`config.mk`:
```
export PLATFORM = asap7
export DESIGN_NAME = regfile_ctrl
export DESIGN_NICKNAME = d
export VERILOG_FILES = /design/src/rtl/regfile_ctrl_pkg.sv /design/src/rtl/rf_scoreboard.sv /design/src/rtl/regfile_ctrl.sv
export SDC_FILE = /design/constraint.sdc
export NUM_CORES = 1
export LEC_CHECK = 0
export BUFFER_PORTS_ARGS = -buffer_cell BUFx2_ASAP7_75t_R
export CAP_MARGIN = 40
export CORE_MARGIN = 2
export CORE_UTILIZATION = 44
export CORNER = TC
export CTS_CLUSTER_DIAMETER = 8
export DETAILED_ROUTE_END_ITERATION = 10
export GPL_ROUTABILITY_DRIVEN = 0
export PLACE_DENSITY = 0.78
export SYNTH_ARGS = -nofsm -noshare
export SYNTH_HDL_FRONTEND = slang
export SYNTH_SLANG_ARGS = --single-unit
export TNS_END_PERCENT = 10
```
`constraint.sdc`:
```
# times in ps, capacitances in fF
create_clock -name clk -period 245 [get_ports clk]
set_input_delay 0 -clock clk [delete_from_list [all_inputs] [get_ports clk]]
set_output_delay 0 -clock clk [all_outputs]
set_load 5 [all_outputs]
```
`src/rtl/regfile_ctrl_pkg.sv`:
```
// Shared types and default sizes for the register-file write-port controller.
//   rf_state_e : sequencer state (INIT = zeroing sweep, RUN = normal arbitration)
//   *_DEF      : default register count, index width and data width
package regfile_ctrl_pkg;
  localparam int NREG_DEF = 32;
  localparam int AW_DEF   = 5;
  localparam int DW_DEF   = 32;

  typedef enum logic {
    INIT = 1'b0,
    RUN  = 1'b1
  } rf_state_e;
endpackage

```
`src/rtl/rf_scoreboard.sv`:
```
// Per-register busy bits for registers owned by in-flight long operations.
//   clk, rst          : clock, async active-high reset (clears all bits)
//   set_en, set_idx   : mark register set_idx busy
//   clr_en, clr_idx   : release register clr_idx
//   busy              : bit i = register i busy; bit 0 is constant 0
// A set and a clear of the same register in one cycle leaves it busy: the
// set belongs to a newly issued op that now owns the register.
module rf_scoreboard
  import regfile_ctrl_pkg::*;
#(
  parameter int NREG = NREG_DEF,
  parameter int AW   = AW_DEF
) (
  input  logic            clk,
  input  logic            rst,
  input  logic            set_en,
  input  logic [AW-1:0]   set_idx,
  input  logic            clr_en,
  input  logic [AW-1:0]   clr_idx,
  output logic [NREG-1:0] busy
);

  // x0 has no storage; it can never be owned.
  logic [NREG-1:1] busy_q;

  always_ff @(posedge clk or posedge rst) begin
    if (rst) begin
      busy_q <= '0;
    end else begin
      for (int i = 1; i < NREG; i++) begin
        if (set_en && set_idx == AW'(i))
          busy_q[i] <= 1'b1;
        else if (clr_en && clr_idx == AW'(i))
          busy_q[i] <= 1'b0;
      end
    end
  end

  assign busy = {busy_q, 1'b0};

endmodule

```
`src/rtl/regfile_ctrl.sv`:
```
// Sequencer and write-port arbiter in front of the register file.
//   clk, rst                        : clock, async active-high reset
//   core_we/core_rd/core_wdata      : core writeback (top priority, no backpressure)
//   lu_valid/lu_rd/lu_wdata/lu_ready: multi-cycle unit result, valid/ready
//   claim_en/claim_rd               : long op issued, destination becomes busy
//   busy                            : per-register busy scoreboard
//   init_done                       : high once the zeroing sweep is finished
//   write_en/write_reg/write_data   : register file write port
// After reset the port zeroes x1..x(NREG-1), one register per cycle, then
// arbitrates between the core and the multi-cycle unit. x0 is never written.
module regfile_ctrl
  import regfile_ctrl_pkg::*;
#(
  parameter int NREG       = NREG_DEF,
  parameter int AW         = AW_DEF,
  parameter int DW         = DW_DEF,
  parameter int INIT_CLEAR = 1
) (
  input  logic            clk,
  input  logic            rst,
  input  logic            core_we,
  input  logic [AW-1:0]   core_rd,
  input  logic [DW-1:0]   core_wdata,
  input  logic            lu_valid,
  input  logic [AW-1:0]   lu_rd,
  input  logic [DW-1:0]   lu_wdata,
  output logic            lu_ready,
  input  logic            claim_en,
  input  logic [AW-1:0]   claim_rd,
  output logic [NREG-1:0] busy,
  output logic            init_done,
  output logic            write_en,
  output logic [AW-1:0]   write_reg,
  output logic [DW-1:0]   write_data
);

  localparam rf_state_e     RST_STATE = (INIT_CLEAR != 0) ? INIT : RUN;
  localparam logic [AW-1:0] LAST_REG  = AW'(NREG - 1);

  rf_state_e     state, state_nxt;
  logic [AW-1:0] cnt, cnt_nxt;
  logic          we_c, rdy_c, sb_set, sb_clr;
  logic [AW-1:0] reg_c;
  logic [DW-1:0] data_c;

  always_ff @(posedge clk or posedge rst) begin
    if (rst) begin
      state <= RST_STATE;
      cnt   <= AW'(1);
    end else begin
      state <= state_nxt;
      cnt   <= cnt_nxt;
    end
  end

  always_comb begin
    state_nxt = state;
    cnt_nxt   = cnt;
    we_c      = 1'b0;
    reg_c     = '0;
    data_c    = '0;
    rdy_c     = 1'b0;
    sb_set    = 1'b0;
    sb_clr    = 1'b0;
    case (state)
      // Core writes and claims arriving during the sweep are dropped.
      INIT: begin
        we_c    = 1'b1;
        reg_c   = cnt;
        cnt_nxt = cnt + AW'(1);
        if (cnt == LAST_REG)
          state_nxt = RUN;
      end
      RUN: begin
        // A core write to x0 is a no-op and leaves the port to the unit.
        if (core_we && core_rd != '0) begin
          we_c   = 1'b1;
          reg_c  = core_rd;
          data_c = core_wdata;
        end else begin
          rdy_c = 1'b1;
          // A unit result for x0 still completes its handshake, unwritten.
          if (lu_valid && lu_rd != '0) begin
            we_c   = 1'b1;
            reg_c  = lu_rd;
            data_c = lu_wdata;
          end
        end
        sb_set = claim_en && (claim_rd != '0);
        sb_clr = lu_valid && rdy_c;
      end
      default: state_nxt = RST_STATE;
    endcase
  end

  // Reset masks the port immediately, not from the next edge. The gating
  // stays on the outputs so reset never enters a flop's data path.
  assign write_en   = we_c & ~rst;
  assign write_reg  = rst ? '0 : reg_c;
  assign write_data = rst ? '0 : data_c;
  assign lu_ready   = rdy_c & ~rst;
  assign init_done  = (state == RUN);

  rf_scoreboard #(
    .NREG (NREG),
    .AW   (AW)
  ) u_sb (
    .clk     (clk),
    .rst     (rst),
    .set_en  (sb_set),
    .set_idx (claim_rd),
    .clr_en  (sb_clr),
    .clr_idx (lu_rd),
    .busy    (busy)
  );

endmodule

```
# ---- Word-level counts from Yosys, hierarchy flattened
# Cells that the tools add are included.
dict set report totals {
  word_cells 281
  ff_bits 37
  out_inout_bits 72
  input_bits 84
}
dict set report classes {
  reduce_logical 100
  addsub 1
  n_bitwise 4
  mux 80
  eq_ne 63
}
# op n
set ops {}
lappend ops {{5-bit == test, second input constant} 33}
lappend ops {{32-bit 2-to-1 mux} 4}
lappend ops {{5-bit by 4-bit == test with 1-bit output, second input constant} 16}
lappend ops {{1-bit 2-to-1 mux} 71}
lappend ops {{1-bit logical AND} 66}
lappend ops {{2-bit nonzero test} 31}
lappend ops {{5-bit by 3-bit == test with 1-bit output, second input constant} 8}
lappend ops {{5-bit by 2-bit == test with 1-bit output, second input constant} 4}
lappend ops {{5-bit 2-to-1 mux} 3}
lappend ops {{5-bit nonzero test} 3}
lappend ops {{5-bit by 1-bit == test with 1-bit output, second input constant} 2}
lappend ops {{5-bit case mux with 2 select lines} 1}
lappend ops {{5-bit by 1-bit adder with 5-bit output, second input constant} 1}
lappend ops {{1-bit AND} 2}
lappend ops {{1-bit inverter} 2}
lappend ops {{1-bit case mux with 2 select lines} 1}

# ---- Longest topological paths before layout
# Gate-level depths: netlist (run 1).
dict set report depth {
  ltp_word 9
  ltp_mapped 6
  ltp_nobuf 4
}

# ---- Cells and area by module
# A second synthesis (run 1) with hierarchy kept.
dict set report unflattened {
  hier_cells 345
  area_unflattened_um2 42.661
}
# mod seq_area_each_um2 area_per_inst_um2 n_inst cells_per_inst
set modules_own_cells {}
lappend modules_own_cells {rf_scoreboard 11.751 22.584 1 165}
lappend modules_own_cells {regfile_ctrl 2.274 20.077 1 180}

# ---- Worst setup path after synthesis (run 1)
# Ideal clock, no wire load.
dict set report synth_timing {
  kind {reg-to-reg}
  start {register state (netlist: init_done)}
  end {register cnt[4]}
  period_less_slack_ps 245.8
  path_buffers 1
  t_required_ps 226.1
  path_slack_ps -0.8
  setup_ps 18.9
  path_stages_with_launch 6
  arrival_time_ps 226.9
  path_cell_list {DFFASRHQNx1 BUFx2 INVx1 OR4x1 OR2x2 XOR2x2}
}
# item line_no
set synth_rtl {}
lappend synth_rtl {{from (decl)} regfile_ctrl.sv:40} ;# rf_state_e state, state_nxt;
lappend synth_rtl {{from (signal assigned)} regfile_ctrl.sv:51} ;# state <= state_nxt;
lappend synth_rtl {{to (signal assigned)} regfile_ctrl.sv:52} ;# cnt <= cnt_nxt;
lappend synth_rtl {{to (decl)} regfile_ctrl.sv:41} ;# logic [AW-1:0] cnt, cnt_nxt;

# ---- Final worst setup path (run 1)
dict set report layout_timing {
  start {register state (netlist: init_done)}
  end {output write_data[3]}
}
dict set report layout_via {
  elab_chain_cells 2
}
# item line_no
set layout_lines {}
lappend layout_lines {{32-bit 2-to-1 mux} regfile_ctrl.sv:65} ;# case (state)
lappend layout_lines {{32-bit 2-to-1 mux} regfile_ctrl.sv:100} ;# assign write_data = rst ? '0 : data_c;
lappend layout_lines {{to (decl)} regfile_ctrl.sv:34} ;# output logic [DW-1:0] write_data
# No other way between the ends.

==> results of run 1 <==
[per-stage QoR]
step	hold WS [ps]	TNS [ps]	setup WS [ps]	instances	total power, W
floorplan	34.6	0	1.58	397	0.000316
global placement	40.2	0	9.18	605	0.000378
detailed placement	40.5	0	6.11	605	0.000380
CTS	2.48	-882	-24.6	629	0.000485
global route	1.92	-1375	-34.0	629	0.000501
finish	-0.552	-863	-24.8	629	0.000484
[placed cells by master (no fill, tap or decap), drive strengths merged, types with 5 or more instances in the layout]
cell type,n
BUF,194
DFFASRHQN,37
OR3,21
NAND2,12
NOR2,5
TIEHI,37
INV,42
AND4,51
AND2,7
OAI21,32
AO21,34
AND3,44
OR4,16
[area by class of cell]
| cell class | instances | area, µm² | area share [%] |
|---|---|---|---|
| Sequential cell | 37 | 14.0 | 23.4 |
| Clock inverter | 1 | 0.0729 | 0.122 |
| Timing Repair Buffer | 187 | 15.3 | 25.4 |
| Tap cell | 72 | 2.10 | 3.50 |
| Clock buffer | 7 | 0.612 | 1.02 |
| Multi-Input combinational cell | 246 | 24.5 | 40.8 |
| Inverter | 41 | 1.81 | 3.01 |
| Tie cell | 38 | 1.66 | 2.77 |
[critical path: stages (launching register included)]
cell and delay, ps:
DFFASRHQNx1 75, NOR2x2 29, BUFx6f 35, AND3x1 28
AO21x1 18, BUFx2 28
[sequential cells by signal, indices dropped and copies added, names as in the netlist]
| register | cells |
|---|---|
| cnt | 5 |
| init_done | 1 |
| u_sb.busy_q | 31 |
[synth_stat cells, drive strengths merged, types with 5 or more instances]
library cell   n
AND4          51
BUF           35
OR4           16
OAI21         32
AND3          44
AND2           7
INV           41
AO21          34
OR3           21
NAND2         12
NOR2           5
DFFASRHQN     37
[cell families (layout without fill, tap and decap cells)]
| family | Yosys count | in the layout |
|---|---|---|
| AOI/OAI and AO/OA | 79 | 79 |
| buffers and inverters | 76 | 236 |
| other | 2 | 38 |
| and+or+nand+nor | 163 | 163 |
| xor gates and xnor gates | 4 | 4 |
| DFF | 37 | 37 |
[report_power, final]
| part | total (W) | internal, W | switching (W) |
|---|---|---|---|
| clock network | 0.0000999 | 0.0000400 | 0.0000598 |
| registers | 0.000179 | 0.000168 | 0.0000112 |
| logic | 0.000205 | 0.0000828 | 0.000122 |
[path summary, 6_finish.rpt]
path,startpoint,endpoint,slack [ps]
setup / recovery,init_done,write_data[3],-25
hold / removal,rst,init_done,-0.6
setup reg to reg,init_done,u_sb.busy_q[21],-17
hold reg to reg,u_sb.busy_q[26],u_sb.busy_q[26],54
max in group asynchronous,rst,cnt[0],184
min in group clk,claim_rd[4],u_sb.busy_q[5],3
[routing by layer]
metal | track usage (%) | routed length (µm)
M7 | 0 | 0
M6 | 0 | 0
M5 | 5.16 | 160
M4 | 2.78 | 159
M3 | 16.6 | 661
M2 | 17.0 | 432
[repair_timing]
action,4_1_cts,5_1_grt
cloned,2,0
gates resized for setup,47,1
setup endpoints to repair,38,71
setup buffers,4,0
hold endpoints to repair,16,0
hold buffers,10,0
pin swaps,29,17
==> metrics.txt, run 1 <==
fin crit period=between 200 and 300 ps; Slew Limit Headroom=62.4%; Post-synth ARST share=100%; Synth Cell Area=43.0 µm²; DRT Wirelength=1410 µm; root buf cell=BUFx2; routed vias/inst=between 7 and 8; first-pass detailed-route iteration total=4; most area-consuming cells after synthesis=DFFASRHQNx1 33%, AND4x1 12%, AND3x1 9.0%, OAI21x1 8.7%, AO21x1 6.9%; Fin Hold WS=-0.552 ps; initial drt markers=90; CP Class=flop to primary output; Netlist cell types=25; sequential-to-total area share from yosys stat=around 33%; Die Y=13.9 µm; port bufs=154; maxcap violations=0; TritonCTS buffer count=5; antenna-violating nets left=0; Initial Util=45.0%; R2R depth=6; Final HPWL DP=1100 µm; gr usage total=8.45%; area grow syn2layout=39.6%; main combinational cell family by area after synthesis=simple AND/OR/NAND/NOR gates; Max H-tree Level=2; std cell rows=36; share of cells above drive strength 1=39.0%; die width=13.9 µm; Yosys reg bits=37; first-pass GRT wire length=2140 µm; Clock Tree Buf Depth=2; Worst Skew=4.53 ps; Power Density=8070 mW/mm²; Yosys Warn Count=1; Final Core Density=62.8%; placed cell areas=56.9 µm²; status=finished, violations left; Leak=52.2 nW; average instance area after synthesis=0.119 µm²; Main synth FF type=DFFASRHQNx1; post-synthesis compound-gate area fraction=19.5%; post-synthesis simple-gate area fraction=35.7%; number of remaining DRC errors=0; core footprint=95.5 µm²; CP endpoint kind=primary output; Mapped Cells=361; grt total ovfl=0; Layout Nets=640; crit path DAT=roughly 270 ps; CTS sink cnt=37; Final Hold Vio Count=5; die area=193 µm²; Worst IR Drop VDD=about 2.9 mV; area fraction of the dominant cell type after synthesis=32.6%; Slew Limit Fails=0; adder-cell share of the synthesized area=0%; XOR/XNOR share of the synthesized area=1.49%; design area=60.0 µm²; fin worst setup slack=-24.8 ps; Routed WL per cell=2.25 µm; Setup violations, final=56; DR vias=4485; IO Count=156; worst min-delay path class=input pin to async pin; failing checks=hold timing, setup timing; unrepaired setup endpoints after global routing=yes; vias in the first global route=4112; Worst-Margin Slew=120 ps; clk slew on worst S/H paths=34 ps; Worst-Skew Late Latency=roughly 53 ps; Max Fclk=3.71 GHz; n_diodes=0; Fill cells=553; crit-path max FO=25; Synth area leader=DFFASRHQNx1; CTS tree=done; CP Launch Type=flop; largest net degree at the start of global routing=38; Crit path required time=245 ps; fin crit share=110%
(Power assumes the default switching activity.)
==> run 2, diff against run 1 <==
- BUFFER_PORTS_ARGS: -buffer_cell BUFx2_ASAP7_75t_R -> not set
- CORE_UTILIZATION: 44 -> 58
- CTS_BUF_LIST: not set -> BUFx4_ASAP7_75t_R BUFx8_ASAP7_75t_R BUFx16f_ASAP7_75t_R
- CTS_CLUSTER_SIZE: not set -> 24
- DONT_BUFFER_PORTS: not set -> 1
- PLACE_DENSITY: 0.78 -> 0.79
==> run 2 against run 1 <==
Against the previous run:
- the run ends with setup timing unresolved
- sequential share of layout area is 5.0 points higher
- global-route usage increased by 0.81 points
- register-to-register slack improved by 3 ps
- worst hold slack improved by 2.4 ps
- die area decreased by 18%
- via count shrank 12%
- largest power group is now sequential cells
==> metrics.txt, run 2 (synthesis gave the netlist of run 1 again) <==
Layout Nets=around 500; Worst R2R Start=init_done; FF-to-FF End=u_sb.busy_q[10]; crit-path max FO=24; Routed WL per cell=2.64 µm; area grow syn2layout=15.0%; fin crit share=107%; clk slew on worst S/H paths=approximately 24 ps; fin crit period=263 ps; Hold Crit Endpoint=u_sb.busy_q[21]; Final HPWL DP=950 µm; share of cells above drive strength 1=27.1%; register area=14.0 µm²; vias in the first global route=about 3500; root buf cell=BUFx4; Worst-Skew Late Latency=approximately 55 ps; commonest non-fill, non-tap cell in the layout=AND4x1; status=finished, violations left; first-pass GRT wire length=1930 µm; Setup violations, final=68; Slew Limit Headroom=between 40 and 50%; Max H-tree Level=2; CTS tree=done; max FFs per register=31; die area=159 µm²; gr usage total=9.27%; number of remaining DRC errors=0; Initial Util=60.2%; std cell rows=31; pre-CTS setup slack=-4.49 ps; Reg2Reg Setup Slack=-14 ps; Power Density=8930 mW/mm²; grt total ovfl=0; Slew Limit Fails=0; CP Class=flop to primary output; n_diodes=0; die width=12.6 µm; Final Core Density=69.2%; multi-input logic area=24.9 µm²; routed vias/inst=8.21; CTS sink cnt=37; Leak=39.6 nW; design area=49.4 µm²; commonest cells after routing, fill and taps aside=51 x AND4x1, 44 x AND3x1, 39 x INVx1; DRT Wirelength=1270 µm; placed cell areas=44.9 µm²; CP Launch Type=flop; Worst Min Path Start=lu_rd[2]; failing checks=setup timing; first-pass detailed-route iteration total=2; Crit path required time=245 ps; unrepaired setup endpoints after global routing=yes; TritonCTS buffer count=5; Die Y=12.6 µm; hold path depth=4; port bufs=0; crit path DAT=263 ps; CP endpoint kind=primary output; Max Fclk=3.80 GHz; initial drt markers=160; IO Count=between 150 and 200; largest net degree at the start of global routing=40; maxcap violations=0; DR vias=3958; Worst Skew=2.33 ps; worst min-delay path class=input pin to flop; R2R depth=5; Final Hold Vio Count=0; Worst-Margin Slew=162 ps; Worst IR Drop VDD=~3.4 mV; core footprint=71.4 µm²; fin worst setup slack=-18.0 ps; antenna-violating nets left=0; Fill cells=362; Biggest register=u_sb.busy_q; Clock Tree Buf Depth=2
run 2: cell count changes in the layout (fill, tap and decap cells not counted), moves of 6 or more:
cell	before	now
BUFx6f	13	5
BUFx4	0	6
BUFx3	34	11
AO21x1	34	2
BUFx2	145	32
AO21x2	0	32
run 2: metal layers:
layer | GRT usage [%] | up-vias | share of wire [%] | wire length (µm)
M2 | 18.7 | 2017 | 30 | 376
M7 | 0 | - | 0 | 0
M6 | 0 | 0 | 0 | 0
M4 | 5.13 | 125 | 17 | 220
M5 | 5.91 | 0 | 12 | 147
M3 | 16.3 | 428 | 42 | 530
M1 | - | 1388 | - | -
run 2: repair_timing:
action / CTS / global route
pin swaps: 17 / 19
setup buffers: 4 / 1
cloned: 1 / 0
gates resized for setup: 39 / 4
hold buffers: 31 / 1
endpoints found under the setup margin: 61 / 69
endpoints found under the hold margin: 68 / 15
run 2: critical path, stage by stage (launching register included):
cell and delay [ps]:
DFFASRHQNx1 67, BUFx6f 25, NOR2x2 19, BUFx12f 25, AND4x1 33, AO21x2 33
run 2: layout make-up:
| class | count | share of cell area, % |
|---|---|---|
| Tie cell | 38 | 3.36 |
| Sequential cell | 37 | 28.4 |
| Multi-Input combinational cell | 246 | 50.4 |
| Timing Repair Buffer | 50 | 8.91 |
| Tap cell | 62 | 3.66 |
| Inverter | 41 | 3.69 |
| Clock buffer | 6 | 1.24 |
| Clock inverter | 2 | 0.354 |
run 2: how the worst max path moves through the flow:
stage              start  cells after the start              end  slack (ps)
2_1_floorplan  init_done                      5  u_sb.busy_q[28]           2
3_3_place_gp   init_done                      4  u_sb.busy_q[27]          -1
3_5_place_dp   init_done                      4  u_sb.busy_q[27]          -4
4_1_cts        init_done                      5   write_data[23]         -16
5_1_grt        init_done                      5    write_data[2]         -25
6_report       init_done                      5    write_data[2]         -18
run 2: metrics by stage:
| step | hold WS [ps] | total power [W] | std cells | setup TNS [ps] |
|---|---|---|---|---|
| CTS | 0.748 | 0.000442 | 480 | -694 |
| finish | 1.81 | 0.000441 | 482 | -802 |
| floorplan | 34.6 | 0.000316 | 397 | 0 |
| detailed placement | 0.520 | 0.000317 | 436 | -34.3 |
| global route | 0.412 | 0.000456 | 482 | -1275 |
| global placement | 0.343 | 0.000316 | 436 | -2.71 |
run 2: power breakdown:
part           total, W  switching [W]  internal (W)
registers      0.000180      0.0000114      0.000169
clock network  0.000111      0.0000629     0.0000484
logic          0.000150       0.000104     0.0000459
==> run 3, diff against run 2 <==
--- a/config.mk
+++ b/config.mk
@@ -7,6 +7,8 @@
 export LEC_CHECK = 0
 export CAP_MARGIN = 40
+export CELL_PAD_IN_SITES_DETAIL_PLACEMENT = 1
+export CELL_PAD_IN_SITES_GLOBAL_PLACEMENT = 1
 export CORE_MARGIN = 2
-export CORE_UTILIZATION = 58
+export CORE_UTILIZATION = 42
 export CORNER = TC
 export CTS_BUF_LIST = BUFx4_ASAP7_75t_R BUFx8_ASAP7_75t_R BUFx16f_ASAP7_75t_R
@@ -16,5 +18,6 @@
 export DONT_BUFFER_PORTS = 1
 export GPL_ROUTABILITY_DRIVEN = 0
-export PLACE_DENSITY = 0.79
+export MAX_ROUTING_LAYER = M5
+export PLACE_DENSITY_LB_ADDON = 0.1
 export SYNTH_ARGS = -nofsm -noshare
 export SYNTH_HDL_FRONTEND = slang
==> constraint.sdc (replaced) <==
# times in ps, capacitances in fF
create_clock -name clk -period 245 [get_ports clk]
set_input_delay 0 -clock clk [delete_from_list [all_inputs] [get_ports clk]]
set_output_delay 0 -clock clk [all_outputs]
set_load 0.5 [all_outputs]
==> run 3 against run 2 <==
Against the previous run:
- the run still ends with setup timing unresolved
- count of clock-buffer cells in the layout unchanged
- routed wire length increased by 18%
- maximum frequency increased by 2.8%
- critical path depth unchanged
- cell count increased by 2.1%
- clock skew increased by 0.63 ps
- flip-flop and latch count unchanged
- sequential power about the same
- global-route usage increased by 2.0 points
- first-iteration DRC count decreased by 18%
- clock power about the same
- sequential share of layout area increased by 0.16 points
==> metrics.txt, run 3 (synthesis gave the netlist of run 1 again) <==
status=finished, violations left; failing checks=setup timing; max FFs per register=31; Worst Skew=2.96 ps; CP Launch Type=flop; Power Density=between 8000 and 9000 mW/mm²; clk slew on worst S/H paths=25 ps; first-pass detailed-route iteration total=4; Routed WL per cell=between 3 and 4 µm; multi-input logic area=between 20 and 25 µm²; CP max stage delay=68 ps; IO Count=roughly 160; placed insts=between 400 and 500; n_diodes=0; grt total ovfl=0; vias in the first global route=~3700; Die Y=approximately 14 µm; CP Class=flop to primary output; routed vias/inst=8.16; Final Hold Vio Count=0; fin crit period=256 ps; Gate power share=between 20% and 30%; clock power share=27.8%; Worst path slowest cell=DFFASRHQNx1; maxcap violations=0; Slew Limit Headroom=42.7%; fin crit share=104%; CP endpoint kind=primary output; Switching Share=34.4%; Biggest register=u_sb.busy_q; Setup violations, final=38; Psw=0.000136 W; share of cells above drive strength 1=18.8%; M3 Usage GRT=approximately 16%; Crit path required time=between 200 and 250 ps; unrepaired setup endpoints after global routing=yes; die width=14.1 µm; core footprint=97.6 µm²; Initial Util=44.0%; gr usage total=11.3%; M4 usage in global routing=4.45%; cell-internal power=0.000259 W; total power=0.000394 W; register area=14.0 µm²; CP cell instances=BUFx6f, NOR2x2, BUFx10, AND3x1, AO21x1; CTS sink cnt=37; worst min-delay path class=input pin to flop; Worst IR Drop VDD=2.89 mV; crit path DAT=256 ps; Final HPWL DP=1090 µm; Worst-Skew Late Latency=56 ps; fin worst setup slack=-10.9 ps; Fill cells=744; initial drt markers=131; commonest cells after routing, fill and taps aside=51 x AND4x1, 44 x AND3x1, 41 x INVx1; root buf cell=BUFx4; DRT Wirelength=1510 µm; Worst-Margin Slew=183 ps; antenna-violating nets left=0; GRT Max-Usage Layer=M2; commonest non-fill, non-tap cell in the layout=AND4x1; port bufs=0; CTS tree=done; number of remaining DRC errors=0; crit-path max FO=32; area grow syn2layout=14.4%; M2 Usage GRT=18.0%; Slew Limit Fails=0; Reg2Reg Setup Slack=-6 ps; die area=199 µm²; Max H-tree Level=2; DR vias=4016; sequential fraction of design power=between 40 and 50%; Leak=between 30 and 40 nW; first-pass GRT wire length=2170 µm; std cell rows=36; Max Fclk=3.91 GHz; TritonCTS buffer count=5; Clock Tree Buf Depth=2; Cell Count, Final, Fillers Out=492; Layout Nets=around 500; largest net degree at the start of global routing=40
-- run 3: changes by cell type in the layout (fill, tap and decap cells not counted), moves of 2 or more --
cell / delta
AO21x1: +32
AO21x2: -32
BUFx2: +3
BUFx6f: -2
INVx1: +2
INVx2: -2
-- run 3: path summary, 6_finish.rpt --
check,endpoint,from,cells after the start
setup / recovery,write_data[7],init_done,5
hold / removal,u_sb.busy_q[5],lu_rd[0],3
setup reg to reg,u_sb.busy_q[24],init_done,4
hold reg to reg,u_sb.busy_q[14],u_sb.busy_q[14],1
max in group asynchronous,cnt[0],rst,4
min in group asynchronous,u_sb.busy_q[22],rst,4
-- run 3: metrics by stage --
step	hold slack (ps)	worst slack [ps]	area (µm²)	utilization [%]	setup TNS (ps)
floorplan	19.8	3.08	44.6	-	0
global placement	10.9	-5.34	45.1	46.2	-79.3
detailed placement	11.4	-9.93	45.1	46.2	-169
CTS	0.565	-8.35	48.8	50.0	-174
global route	1.86	-19.4	49.2	50.4	-651
finish	1.21	-10.9	49.2	50.4	-330
-- run 3: area by class of cell --
class / count / share of cell area (%)
multi-input combinational: 246 / 49.7
sequential: 37 / 28.5
timing repair buffer: 51 / 8.99
tap: 72 / 4.27
inverter: 41 / 3.65
tie: 38 / 3.38
clock buffer: 6 / 1.25
clock inverter: 1 / 0.208
-- run 3: critical path: cells and delay by family, from the launching register on --
kind,cells,cell delay [ps]
buf+inv,2,62
compound gates,1,18
flops,1,68
simple gates,2,47
-- run 3: power by group through the flow --
stage | registers [W] | clock network (W) | logic [W]
3_5_place_dp | 0.000186 | 0 | 0.0000874
3_3_place_gp | 0.000185 | 0 | 0.0000866
6_report | 0.000181 | 0.000110 | 0.000104
5_1_grt | 0.000182 | 0.000114 | 0.000110
2_1_floorplan | 0.000183 | 0 | 0.0000863
4_1_cts | 0.000181 | 0.000110 | 0.000103
-- run 3: what timing repair did --
action                     CTS  global route
resized for setup            8             3
hold buffers                32             3
hold endpoints to repair    40            15
setup buffers                3             0
gates cloned                 2             0
setup endpoints to repair   64            64
pin swaps                    0            21
-- run 3: routing by layer --
| layer | vias to the layer above | wire, µm |
|---|---|---|
| M3 | 384 | 627 |
| M5 | 0 | 168 |
| M4 | 105 | 204 |
| M2 | 2138 | 505 |
| M7 | - | 0 |
| M1 | 1389 | - |
| M6 | 0 | 0 |
